==> src/rtl/id_ex_stage_reg.sv <==
// ID/EX pipeline register: captures the decoded bundle at the end of ID, with stall (hold) and flush (bubble).
// Optional feature: define IDEX_PERF_CNT_EN to add saturating bubble/stall counters.
module id_ex_stage_reg #(
  parameter int DATA_W     = 16,
  parameter int REG_ADDR_W = 4,
  parameter int ALU_OP_W   = 4,
  parameter int WB_SEL_W   = 2
) (
  input  logic                  clk,
  input  logic                  rst,
  input  logic                  stall,
  input  logic                  flush,
  input  logic                  id_valid,
  input  logic [DATA_W-1:0]     id_pc,
  input  logic [DATA_W-1:0]     id_rdata_a,
  input  logic [DATA_W-1:0]     id_rdata_b,
  input  logic [DATA_W-1:0]     id_im,
  input  logic [REG_ADDR_W-1:0] id_rs_addr,
  input  logic [REG_ADDR_W-1:0] id_rt_addr,
  input  logic [REG_ADDR_W-1:0] id_rd_addr,
  input  logic [ALU_OP_W-1:0]   id_alu_op,
  input  logic                  id_alu_src_b,
  input  logic                  id_mem_rd,
  input  logic                  id_mem_wr,
  input  logic                  id_reg_we,
  input  logic [WB_SEL_W-1:0]   id_wb_sel,
  output logic                  ex_valid,
  output logic [DATA_W-1:0]     ex_pc,
  output logic [DATA_W-1:0]     ex_rdata_a,
  output logic [DATA_W-1:0]     ex_rdata_b,
  output logic [DATA_W-1:0]     ex_im,
  output logic [REG_ADDR_W-1:0] ex_rs_addr,
  output logic [REG_ADDR_W-1:0] ex_rt_addr,
  output logic [REG_ADDR_W-1:0] ex_rd_addr,
  output logic [ALU_OP_W-1:0]   ex_alu_op,
  output logic                  ex_alu_src_b,
  output logic                  ex_mem_rd,
  output logic                  ex_mem_wr,
  output logic                  ex_reg_we,
  output logic [WB_SEL_W-1:0]   ex_wb_sel
`ifdef IDEX_PERF_CNT_EN
  ,
  output logic [15:0]           ex_bubble_cnt,
  output logic [15:0]           ex_stall_cnt
`endif
);

  typedef struct packed {
    logic                  valid;
    logic [DATA_W-1:0]     pc;
    logic [DATA_W-1:0]     rdata_a;
    logic [DATA_W-1:0]     rdata_b;
    logic [DATA_W-1:0]     im;
    logic [REG_ADDR_W-1:0] rs_addr;
    logic [REG_ADDR_W-1:0] rt_addr;
    logic [REG_ADDR_W-1:0] rd_addr;
    logic [ALU_OP_W-1:0]   alu_op;
    logic                  alu_src_b;
    logic                  mem_rd;
    logic                  mem_wr;
    logic                  reg_we;
    logic [WB_SEL_W-1:0]   wb_sel;
  } bundle_t;

  bundle_t id_next;
  bundle_t ex_q;

  // NOTE: every field gets its value before any conditional override, so no latch can be inferred.
  always_comb begin
    id_next = '{valid:     id_valid,
                pc:        id_pc,
                rdata_a:   id_rdata_a,
                rdata_b:   id_rdata_b,
                im:        id_im,
                rs_addr:   id_rs_addr,
                rt_addr:   id_rt_addr,
                rd_addr:   id_rd_addr,
                alu_op:    id_alu_op,
                alu_src_b: id_alu_src_b,
                mem_rd:    id_mem_rd,
                mem_wr:    id_mem_wr,
                reg_we:    id_reg_we,
                wb_sel:    id_wb_sel};
    // A slot without a real instruction must never write architectural state.
    if (!id_valid) begin
      id_next.mem_rd = 1'b0;
      id_next.mem_wr = 1'b0;
      id_next.reg_we = 1'b0;
    end
  end

  // NOTE: sequential state uses non-blocking assignments so every flop samples pre-edge values.
  always_ff @(posedge clk or posedge rst) begin
    if (rst) begin
      ex_q <= '0;
    end else if (flush) begin
      ex_q <= '0;
    end else if (!stall) begin
      ex_q <= id_next;
    end
  end

  assign ex_valid     = ex_q.valid;
  assign ex_pc        = ex_q.pc;
  assign ex_rdata_a   = ex_q.rdata_a;
  assign ex_rdata_b   = ex_q.rdata_b;
  assign ex_im        = ex_q.im;
  assign ex_rs_addr   = ex_q.rs_addr;
  assign ex_rt_addr   = ex_q.rt_addr;
  assign ex_rd_addr   = ex_q.rd_addr;
  assign ex_alu_op    = ex_q.alu_op;
  assign ex_alu_src_b = ex_q.alu_src_b;
  assign ex_mem_rd    = ex_q.mem_rd;
  assign ex_mem_wr    = ex_q.mem_wr;
  assign ex_reg_we    = ex_q.reg_we;
  assign ex_wb_sel    = ex_q.wb_sel;

`ifdef IDEX_PERF_CNT_EN
  logic [15:0] bubble_cnt_q;
  logic [15:0] stall_cnt_q;

  // Counters saturate rather than wrap so a long run never reports a small value.
  always_ff @(posedge clk or posedge rst) begin
    if (rst) begin
      bubble_cnt_q <= '0;
      stall_cnt_q  <= '0;
    end else if (flush) begin
      if (bubble_cnt_q != 16'hFFFF) bubble_cnt_q <= bubble_cnt_q + 16'd1;
    end else if (stall) begin
      if (stall_cnt_q != 16'hFFFF) stall_cnt_q <= stall_cnt_q + 16'd1;
    end
  end

  assign ex_bubble_cnt = bubble_cnt_q;
  assign ex_stall_cnt  = stall_cnt_q;
`endif

endmodule
==> config.mk <==
export PLATFORM = ihp-sg13g2
export DESIGN_NAME = id_ex_stage_reg
export DESIGN_NICKNAME = d
export VERILOG_FILES = /design/src/rtl/id_ex_stage_reg.sv
export SDC_FILE = /design/constraint.sdc
export NUM_CORES = 1
export LEC_CHECK = 0
export ABC_AREA = 1
export BUFFER_PORTS_ARGS = -buffer_cell sg13g2_buf_2
export CAP_MARGIN = 20
export CORE_MARGIN = 20
export CORE_UTILIZATION = 48
export DETAILED_ROUTE_END_ITERATION = 6
export GPL_TIMING_DRIVEN = 0
export PLACE_DENSITY = 0.84
export SKIP_CTS_REPAIR_TIMING = 1
export SYNTH_ARGS = -nofsm -noshare
export SYNTH_HDL_FRONTEND = slang
export SYNTH_SLANG_ARGS = --single-unit
==> constraint.sdc <==
create_clock -name clk -period 3 [get_ports clk]
set_input_delay 0.6 -clock clk [delete_from_list [all_inputs] [get_ports clk]]
set_output_delay 0.6 -clock clk [all_outputs]
set_load 0.02 [all_outputs]
# Yosys cells after proc, flatten, opt, wreduce, memory -nomap -nowiden
# Index checks and enable logic that the tools add are counted.
[classes]
eq_ne = 1
muxes = 3
[ops]
columns = ["op", "count"]
rows = [
  ["87-bit two-way mux", 2],
  ["3-bit two-way mux", 1],
  ["2-bit by 1-bit != test with 1-bit output, second input constant", 1],
]
[totals]
ff_bits = 87
input_bits = 91
out_inout_bits = 87
elab_cells = 18

# Depth between registers and ports, before layout
# Gate-level depths: netlist of the first run.
[depth]
depth_word = 3
ltp_mapped = 6
ltp_nobuf = 5

# Worst setup path before layout of the first run
# No wires, ideal clock.
[synth_path]
kind = "in2reg"
startpoint = "in flush"
endpoint = "reg ex_q, in the netlist ex_im[12]"
setup_time_ps = 127
arrival_ps = 973
t_required_ps = 2873
setup_slack_ps = 1900
path_stages = 6
n_path_buf = 3
cell_sequence = "nor2_2 buf_2 buf_8 buf_8 nand2_1 o21ai_1"
[synth_via]
elab_chain_cells = 1
elab_cells_between_ends = 2
classes_between = "eq/ne (1); mux (1)"
[synth_lines]
columns = ["element", "line_no", "rtl"]
rows = [
  ["start, declared", "12", "input logic flush,"],
  ["2-bit by 1-bit != test with 1-bit output (no source line) / 87-bit two-way mux (equally long branches)", "n/a", ""],
  ["end signal, assigned", "99", "ex_q <= id_next;"],
  ["end, declared", "66", "bundle_t ex_q;"],
]
# Several ways; a longest one is shown, not always the timed one.
# A chain may end at the register's enable or synchronous reset.

==> results of run 1 <==
report_power, final:
group | switching, mW | internal (mW)
Clock | 0.291 | 0.411
Combinational | 0.134 | 0.0973
Sequential | 0.0200 | 1.64
Total | 0.444 | 2.15
worst register-to-register path, stage by stage, from the launching register on:
cell	delay, ns
dfrbpq_1	0.19
inv_1	0.04
o21ai_1	0.12
placed cells by master, fill, tap and decap left out:
master,netlist,routed
nand3_1,3,3
inv_1,87,96
dfrbpq_1,87,87
buf_4,7,8
nor2_2,1,1
buf_2,6,183
buf_1,2,35
nand2_2,1,1
o21ai_1,84,84
buf_8,4,20
nand2_1,90,90
cells by family (layout without fill, tap and decap cells):
logic type	count (synthesis)	count (layout)	share of synthesized area, %
AOI/OAI and AO/OA	84	84	11.8
buffers and inverters	106	342	11.4
DFF	87	87	65.9
and+or+nand+nor	95	95	10.9
worst max-delay path by stage:
stage,start,endpoint,slack [ns]
after floorplan,rst,ex_alu_op[0]$_DFFE_PP0P_,0.69
after global placement,rst,ex_rd_addr[2]$_DFFE_PP0P_,0.17
after detailed placement,flush,ex_rdata_b[9]$_DFFE_PP0P_,1.21
after CTS,flush,ex_rdata_b[9]$_DFFE_PP0P_,1.51
after global routing,flush,ex_rdata_b[9]$_DFFE_PP0P_,1.45
final,rst,ex_pc[4]$_DFFE_PP0P_,1.54
state kept, by name, summed over array words and instances (netlist names):
name,cells
ex_im,16
ex_rd_addr,4
ex_wb_sel,2
ex_valid,1
ex_rs_addr,4
ex_alu_op,4
ex_rdata_b,16
ex_rt_addr,4
ex_reg_we,1
ex_pc,16
ex_alu_src_b,1
ex_mem_rd,1
ex_mem_wr,1
ex_rdata_a,16
final cells by class:
cell class	count	area (sq um)
fill	614	3930
multi-input combinational	179	1460
inverter	87	474
clock inverter	9	49.0
sequential	87	4260
buffer	19	265
timing repair buffer	210	1850
clock buffer	17	392
routing by layer:
layer	vias up	part of all wire (%)
Metal2	1416	53
Metal3	45	46
Metal1	1656	-
Metal4	2	1.6
Metal5	-	0.070
per-stage QoR:
step / hold WS (ns) / instance area, sq um / util [%] / power (mW) / setup slack [ns]
after floorplan: 0.330 / 6460 / - / 1.79 / 0.687
after global placement: 0.286 / 8070 / 63.6 / 1.90 / 0.173
after detailed placement: 0.286 / 8310 / 65.5 / 1.91 / 1.21
after CTS: 0.298 / 8750 / 69.0 / 2.61 / 1.51
after global routing: 0.312 / 8750 / 69.0 / 2.68 / 1.45
final: 0.295 / 8750 / 69.0 / 2.59 / 1.54
==> results.md, run 1 <==
- Final Max Tran Viols: 0
- # DRC: 0
- Pwr per Cell Area: between 200 and 300 nW/um^2
- DRT Metal2 WL: approximately 8300 um
- DRT Pass-1 Iters: 4
- Worst R2R Start: ex_rdata_b[9]$_DFFE_PP0P_
- I/O pins: around 180
- Gr usage total: between 8 and 9%
- Die ar.: between 20000 and 25000 sq um
- Top cell type's share of synthesized area: 65.9%
- Post-Syn Area per Cell: about 17 sq um
- Diode count: 0
- Routed Antenna Nets: 0
- Outcome: complete, but fails checks
- Critical Path Source Type: primary input
- Cell Count, Final, Fillers Out: around 600
- Crit path largest cell delay: approximately 0.27 ns
- Register area share after synthesis: between 60% and 70%
- Max Cap Violations: 0
- Crit Path Max Fanout: 8
- Violated checks: max-fanout violations
- Path type of the worst setup path: primary input to asynchronous set/reset pin
- Row count: 29
- Vias in the first global route: around 3300
- Clock Latency Late Sink: between 0.3 and 0.4 ns
- Busiest grt layer: Metal2
- CP endpoint kind: asynchronous set/reset pin
- Reg2Reg Setup Slack: 2.50 ns
- CP cell instances: buf_2 -> inv_1 -> buf_1 -> buf_1 -> buf_1 -> buf_1
- Via density: about 5.1
- Worst path arrival time: approximately 1.6 ns
- Tmin final: between 1 and 1.5 ns
- Top cell type by total area after synthesis: dfrbpq_1
- Hold Crit Class: flip-flop to flip-flop
- Iteration-0 DRC Markers: roughly 110
- Drt wl/cell: approximately 26 um
- Port bufs: approximately 180
- WP depth: 6
- Initial antenna violation count: 0
- Vias: about 3100
- Max rail drop VDD: roughly 6.3 mV
- Tapcells: 0
- RR Endpoint: ex_rdata_b[9]$_DFFE_PP0P_
- Final setup violation count: 0
- Syn_nets: 463
- Post-Synthesis Cells: approximately 370
- Data required, critical path: 3.15 ns
- Critical-path top delay cell: buf_1
- Final Cycle Share: 48.5%
- Number of synthesized register bits: a little under 90
- Total congestion overflow: 0
- Top_reg_cell synth: dfrbpq_1
- Area contributors post-synth: dfrbpq_1 66%, o21ai_1 12%, nand2_1 10%, inv_1 7.3%, buf_4 1.6%
- DIE WIDTH: around 160 um
- CTS Buf Count: 17
- Placed cells: 582
- Slew @ Worst Pin: 0.237 ns
- Metal4 usage: less than 1%
- Core area: ~13000 sq um
- Hold Crit Depth: 2
- Final wirelength: 15800 um
- Post-layout nets: roughly 690
- Fmax: about 690 MHz
- Metal2 Usage GRT: between 20% and 30%
- Die Y: about 160 um
- Root buf cell: buf_4
- Fin. Hold Viols: 0
- Rel. slew slack: about 91%
- # H-tree levels: 4
- Setup Skew: 0 ns
- Synthesized cell area: about 6500 sq um
- Count leader, synth: nand2_1
- RSZ-0062 raised after global routing: no
- Worst r2r path cells: 2
- Leak: around 300 nW
- Hold Crit Endpoint: ex_im[7]$_DFFE_PP0P_
- Critical path's top delay family: buffers and inverters
- TritonCTS clock tree: built
- Max Buffers Root-to-Sink: 2
- Cell mode on critical path: buf_1
- Metal3 Resource Use GR: around 14%
- Share of layout cells above drive strength 1: about a third
- Clock tree sinks: 87
- Synthesis-to-layout area growth: 35.4%
- HP Start: ex_im[7]$_DFFE_PP0P_
- Synth cell count leaders: 90 x nand2_1, 87 x dfrbpq_1, 87 x inv_1
- Setup total negative slack: 0 ns
- WL Metal3: between 7000 and 8000 um
- Largest net degree at the start of global routing: 17
- WP buf/inv: 6
- Unique masters post-synth: 11
- Post-DP HPWL: around 13000 um
- Metal4 routed WL: roughly 260 um
- Clock transition at the registers of the reported paths: roughly 0.03 ns
- Max-fanout violation count: 1
- Initial Utilization: between 50 and 60%
- First-pass GRT wire length: around 23000 um
- Synth warnings: 1
- RD Place Congestion: around 0.58
(Power assumes the default switching activity.)
==> run 2: changes to the inputs <==
Clock period 3 ns to 1.4 ns, I/O delays scaled along.
==> run 2 against run 1 <==
  * Combinational power is 110% higher
  * Utilization hardly changed
  * The run still ends with max-fanout violations unresolved
  * Clock power is 110% higher
  * Die area stayed put
  * Setup slack worse by 1.2 ns
  * Count of clock-buffer cells in the layout stayed put
  * Critical path type is now primary input to flip-flop
  * Global-route usage is 0.20 points higher
==> results.md, run 2 (synthesis results as in run 1) <==
- RSZ-0062 raised after global routing: no
- CP cell instances: buf_2 -> nor2_2 -> buf_2 -> buf_8 -> buf_1 -> buf_8 -> buf_1 -> nand2_1 -> o21ai_1
- Hold Crit Depth: 3
- DRT Pass-1 Iters: 4
- Combinational Power Share: 8.9%
- Crit path largest cell delay: between 0.15 and 0.2 ns
- WL Metal3: 6480 um
- Clock Latency Late Sink: around 0.33 ns
- Vias in the first global route: 3268
- RD Place Congestion: between 0.5 and 0.6
- Clock transition at the registers of the reported paths: around 0.03 ns
- Leak: approximately 300 nW
- RR Endpoint: ex_pc[1]$_DFFE_PP0P_
- Hold Crit Endpoint: ex_rdata_a[13]$_DFFE_PP0P_
- HP Start: id_rdata_a[13]
- DIE WIDTH: 156 um
- Top Layer Used: Metal4
- Clock tree sinks: 87
- Data required, critical path: around 1.6 ns
- Max Buffers Root-to-Sink: 2
- Largest net degree at the start of global routing: 17
- Fin. Hold Viols: 0
- DRT Metal2 WL: 9060 um
- Final wirelength: around 16000 um
- Sw Pwr: 954 uW
- Slew @ Worst Pin: ~0.24 ns
- Final Cycle Share: between 70 and 80%
- Critical Path Source Type: primary input
- Initial antenna violation count: 0
- Post-layout nets: a little under 700
- Die ar.: ~24000 sq um
- Worst r2r path cells: 2
- Max rail drop VDD: ~8.4 mV
- Via density: about 5.1
- Worst path arrival time: 1.24 ns
- Worst R2R Start: ex_pc[1]$_DFFE_PP0P_
- Post-DP HPWL: around 13000 um
- Min Hold Slack: between 0.1 and 0.15 ns
- # H-tree levels: 4
- Hold Crit Class: primary input to flip-flop
- Setup Skew: 0 ns
- Iteration-0 DRC Markers: ~120
- I/O pins: ~180
- Reg2Reg Setup Slack: 0.92 ns
- Rel. slew slack: roughly nine tenths
- Fin util: 69.0%
- First-pass GRT wire length: roughly 23000 um
- Crit Path Max Fanout: 8
- Tmin final: 1.05 ns
- Synthesis-to-layout area growth: 35.3%
- Tapcells: 0
- CP endpoint kind: flip-flop
- Share of power burned in registers: 64.0%
- Setup Slack @ Placement: 0.0171 ns
- Path type of the worst setup path: primary input to flip-flop
- Port bufs: around 180
- Internal power: approximately 4.6 mW
- Final setup margin: roughly 0.35 ns
- Vias: 3118
- Fmax: approximately 960 MHz
- Metal4 routed WL: ~330 um
- Initial Utilization: between 50 and 60%
- Gr usage total: a little under 9%
- Max-fanout violation count: 1
- Share of layout cells above drive strength 1: 35.3%
- Pwr per Cell Area: 636 nW/um^2
- Core area: ~13000 sq um
- # DRC: 0
- Root buf cell: buf_4
- CTS Buf Count: 17
- Final Max Tran Viols: 0
- Sw frac: around 17%
- Max Cap Violations: 0
- Routed Antenna Nets: 0
- Total congestion overflow: 0
- Clk pwr share: roughly 27%
- TritonCTS clock tree: built
- Commonest non-fill, non-tap cell in the layout: buf_2
- Diode count: 0
- Final setup violation count: 0
- Critical-path top delay cell: buf_1
- Outcome: complete, but fails checks
- Die Y: approximately 160 um
- Most frequent cells in the layout: 183 x buf_2, 95 x inv_1, 90 x nand2_1, 87 x dfrbpq_1, 84 x o21ai_1
- Drt wl/cell: approximately 26 um
- Row count: 29
- Violated checks: max-fanout violations
- Setup total negative slack: 0 ns
[run 2: cell count changes in the layout (fill, tap and decap cells not counted), sizes merged]
cell | before | now
buf | 246 | 245
[run 2: critical path, delay by kind of cell]
| kind | cells | cell delay [ns] |
|---|---|---|
| and+or+nand+nor | 2 | 0.14 |
| AOI/OAI and AO/OA | 1 | 0.06 |
| buffers and inverters | 6 | 0.77 |
[run 2: through the flow]
stage / std cells / total power [mW] / instance area, sq um
final: 607 / 5.56 / 8750
after global routing: 607 / 5.73 / 8750
after CTS: 607 / 5.59 / 8750
after detailed placement: 581 / 4.09 / 8300
after global placement: 549 / 4.06 / 8070
after floorplan: 372 / 3.82 / 6470
[run 2: worst max-delay path by stage]
stage,start,to,cells after the start
floorplan,rst,ex_alu_op[0]$_DFFE_PP0P_,1
global placement,rst,ex_im[2]$_DFFE_PP0P_,2
detailed placement,flush,ex_rdata_b[5]$_DFFE_PP0P_,9
CTS,flush,ex_rdata_b[5]$_DFFE_PP0P_,9
global route,flush,ex_rdata_b[5]$_DFFE_PP0P_,9
finish,flush,ex_rdata_b[5]$_DFFE_PP0P_,9
[run 2: layout make-up]
type / count / area (sq um)
Sequential cell: 87 / 4260
Fill cell: 655 / 3940
Timing Repair Buffer: 209 / 1840
Multi-Input combinational cell: 179 / 1460
Inverter: 87 / 475
Clock buffer: 17 / 392
Buffer: 19 / 265
Clock inverter: 9 / 49.0
[run 2: power by group through the flow]
stage	Combinational (mW)	Clock, mW	Sequential (mW)
final	0.494	1.50	3.56
after global routing	0.543	1.62	3.57
after CTS	0.501	1.53	3.56
after detailed placement	0.500	0	3.59
after global placement	0.464	0	3.59
after floorplan	0.155	0	3.67
[run 2: per-layer routing]
layer | global-route usage [%] | vias up
Metal5 | 0 | -
Metal4 | 0 | 0
Metal3 | 12.6 | 54
Metal2 | 24.3 | 1403
Metal1 | - | 1661
==> run 3: changes to the inputs <==
Settings changed: ABC_AREA 1 to 0, CORE_UTILIZATION 48 to 45, PLACE_DENSITY 0.84 to 0.79.
Clock period 1.4 ns to 0.9 ns, I/O delays scaled along.
==> run 3 against run 2 <==
  * The flow still finishes with violations (max-fanout violations)
  * Utilization down 6.3 points
  * Non-clock buffer count increased by 28
  * Setup slack worse by 0.29 ns
  * Area after synthesis grew 19%
  * First-iteration DRC count is 34% higher
  * Global-route usage shrank 0.39 points
  * Count of clock-buffer cells in the layout stayed put
  * Via count up 9.6%
  * Synthesized cell count rose by 1.6%
  * Register-to-register slack lost 0.50 ns
  * Highest routed layer unchanged
==> results.md, run 3 <==
- Outcome: complete, but fails checks
- Violated checks: max-fanout violations
- Root buf cell: buf_4
- Initial Utilization: a little under half
- Diode count: 0
- Port bufs: approximately 180
- Final wirelength: between 15000 and 20000 um
- TritonCTS clock tree: built
- Critical Path Source Type: flip-flop
- Post-layout nets: about 720
- Overall power: about 8.9 mW
- Crit Path Max Fanout: 2
- WP depth: 1
- I/O pins: ~180
- RD Place Congestion: around 0.56
- Syn_nets: 469
- Synthesis-to-layout area growth: 32.6%
- Worst r2r path cells: 2
- Area contributors post-synth: dfrbpq_1 56%, a21oi_2 14%, nand2b_1 9.9%, nand2_1 8.2%, buf_16 5.3%
- Max rail drop VDD: between 9 and 10 mV
- Fin. Hold Viols: 0
- Largest net degree at the start of global routing: 17
- Clock tree sinks: 87
- RSZ-0062 raised after global routing: no
- Die ar.: roughly 29000 sq um
- FILL cells: 822
- Vias in the first global route: 3572
- Final setup violation count: 0
- Iteration-0 DRC Markers: approximately 170
- Core area: about 16000 sq um
- Post-DP HPWL: roughly 15000 um
- Post-Synthesis Cells: 378
- Initial antenna violation count: 0
- Die Y: about 170 um
- Clock Latency Late Sink: about 0.33 ns
- Hold Crit Class: primary input to flip-flop
- Top cell type's share of synthesized area: between 50% and 60%
- # H-tree levels: 4
- Unique masters post-synth: 11
- Routed Antenna Nets: 0
- Commonest non-fill, non-tap cell in the layout: buf_2
- Pwr per Cell Area: between 800 and 900 nW/um^2
- CP cell instances: buf_2
- Crit path largest cell delay: ~0.20 ns
- Top_reg_cell synth: dfrbpq_1
- CP endpoint kind: output port
- CTS Buf Count: 17
- Path type of the worst setup path: flip-flop to output port
- WL Metal3: between 7000 and 8000 um
- Clock transition at the registers of the reported paths: 0.04 ns
- Top cell type by total area after synthesis: dfrbpq_1
- Min Hold Slack: roughly 0.027 ns
- Leak: around 460 nW
- DIE WIDTH: ~170 um
- Synth cell count leaders: 87 x dfrbpq_1, 87 x nand2_1, 84 x nand2b_1
- Final setup margin: 0.0662 ns
- Final Cell Area: 10200 sq um
- Synthesized cell area: about 7700 sq um
- Tapcells: 0
- Max-fanout violation count: 1
- Critical path's top delay family: flip-flops
- Worst path arrival time: 0.65 ns
- Critical-path top delay cell: dfrbpq_1
- Number of synthesized register bits: a little under 90
- Max Buffers Root-to-Sink: 2
- Drt wl/cell: 29.2 um
- Setup Slack @ Placement: -0.515 ns
- Hold Crit Depth: 3
- Register area share after synthesis: between 50% and 60%
- Metal4 routed WL: ~330 um
- Setup Skew: 0 ns
- Via density: ~5.4
- Total congestion overflow: 0
- Most frequent cells in the layout: 186 x buf_2, 87 x nand2_1, 87 x dfrbpq_1, 84 x nand2b_1, 73 x a21oi_2
- First-pass GRT wire length: 26700 um
- Fmax: around 1200 MHz
- Vias: between 3000 and 4000
- Synth warnings: 1
- Data required, critical path: ~0.72 ns
- Gr usage total: 8.48%
- DRT Metal2 WL: approximately 11000 um
- # DRC: 0
- Post-Syn Area per Cell: ~20 sq um
- Final Cycle Share: a little over 90%
- DRT Pass-1 Iters: 4
- Share of layout cells above drive strength 1: 47.5%
- Tmin final: between 0.8 and 0.9 ns
- Max Cap Violations: 0
- Row count: 33
- Final Max Tran Viols: 0
- Rel. slew slack: between 80% and 90%
- WP buf/inv: 1
- Slew @ Worst Pin: roughly 0.31 ns
- Post-DP Area: around 9600 sq um
==> run 3: layout make-up <==
| type | count | area [sq um] | share of cell area (%) |
|---|---|---|---|
| inverter | 1 | 10.9 | 0.107 |
| timing repair buffer | 227 | 2060 | 20.2 |
| clock inverter | 9 | 49.0 | 0.482 |
| multi-input combinational | 261 | 2620 | 25.7 |
| buffer | 29 | 784 | 7.71 |
| sequential | 87 | 4260 | 41.9 |
| clock buffer | 17 | 392 | 3.85 |
==> run 3: per-stage QoR <==
| step | setup TNS (ns) | cells | util (%) |
|---|---|---|---|
| 6_report | 0 | 631 | 62.7 |
| 5_1_grt | 0 | 631 | 62.7 |
| 4_1_cts | -8.44 | 622 | 61.7 |
| 3_5_place_dp | -45.58 | 596 | 59.0 |
| 3_3_place_gp | -7.97 | 553 | 57.1 |
| 2_1_floorplan | 0 | 378 | - |
==> run 3: path summary, 6_finish.rpt <==
path	start	endpoint	slack (ns)
min	id_rd_addr[2]	ex_rd_addr[2]$_DFFE_PP0P_	0.03
max reg2reg	ex_im[6]$_DFFE_PP0P_	ex_im[6]$_DFFE_PP0P_	0.42
min reg2reg	ex_rdata_a[6]$_DFFE_PP0P_	ex_rdata_a[6]$_DFFE_PP0P_	0.30
max	ex_rdata_b[3]$_DFFE_PP0P_	ex_rdata_b[3]	0.07
min in group asynchronous	rst	ex_im[11]$_DFFE_PP0P_	0.31
max in group asynchronous	rst	ex_im[13]$_DFFE_PP0P_	0.10
==> run 3: layer usage <==
| layer | vias up | track usage (%) | part of all wire (%) |
|---|---|---|---|
| Metal1 | 1793 | - | - |
| Metal2 | 1572 | 23.0 | 57 |
| Metal3 | 53 | 12.2 | 41 |
| Metal4 | 0 | 0.0790 | 1.8 |
| Metal5 | - | 0 | 0 |
==> run 3: report_power, final <==
part / internal (mW) / total (mW) / switching [mW]
combinational: 0.523 / 1.04 / 0.518
sequential: 5.45 / 5.51 / 0.0629
clock: 1.37 / 2.38 / 1.00
total: 7.34 / 8.93 / 1.58
==> run 3: logic make-up after synthesis <==
group	Yosys count	share of synthesized area, %
DFF	87	55.6
and+or+nand+nor	174	18.7
AOI/OAI and AO/OA	87	15.5
buffers and inverters	30	10.3
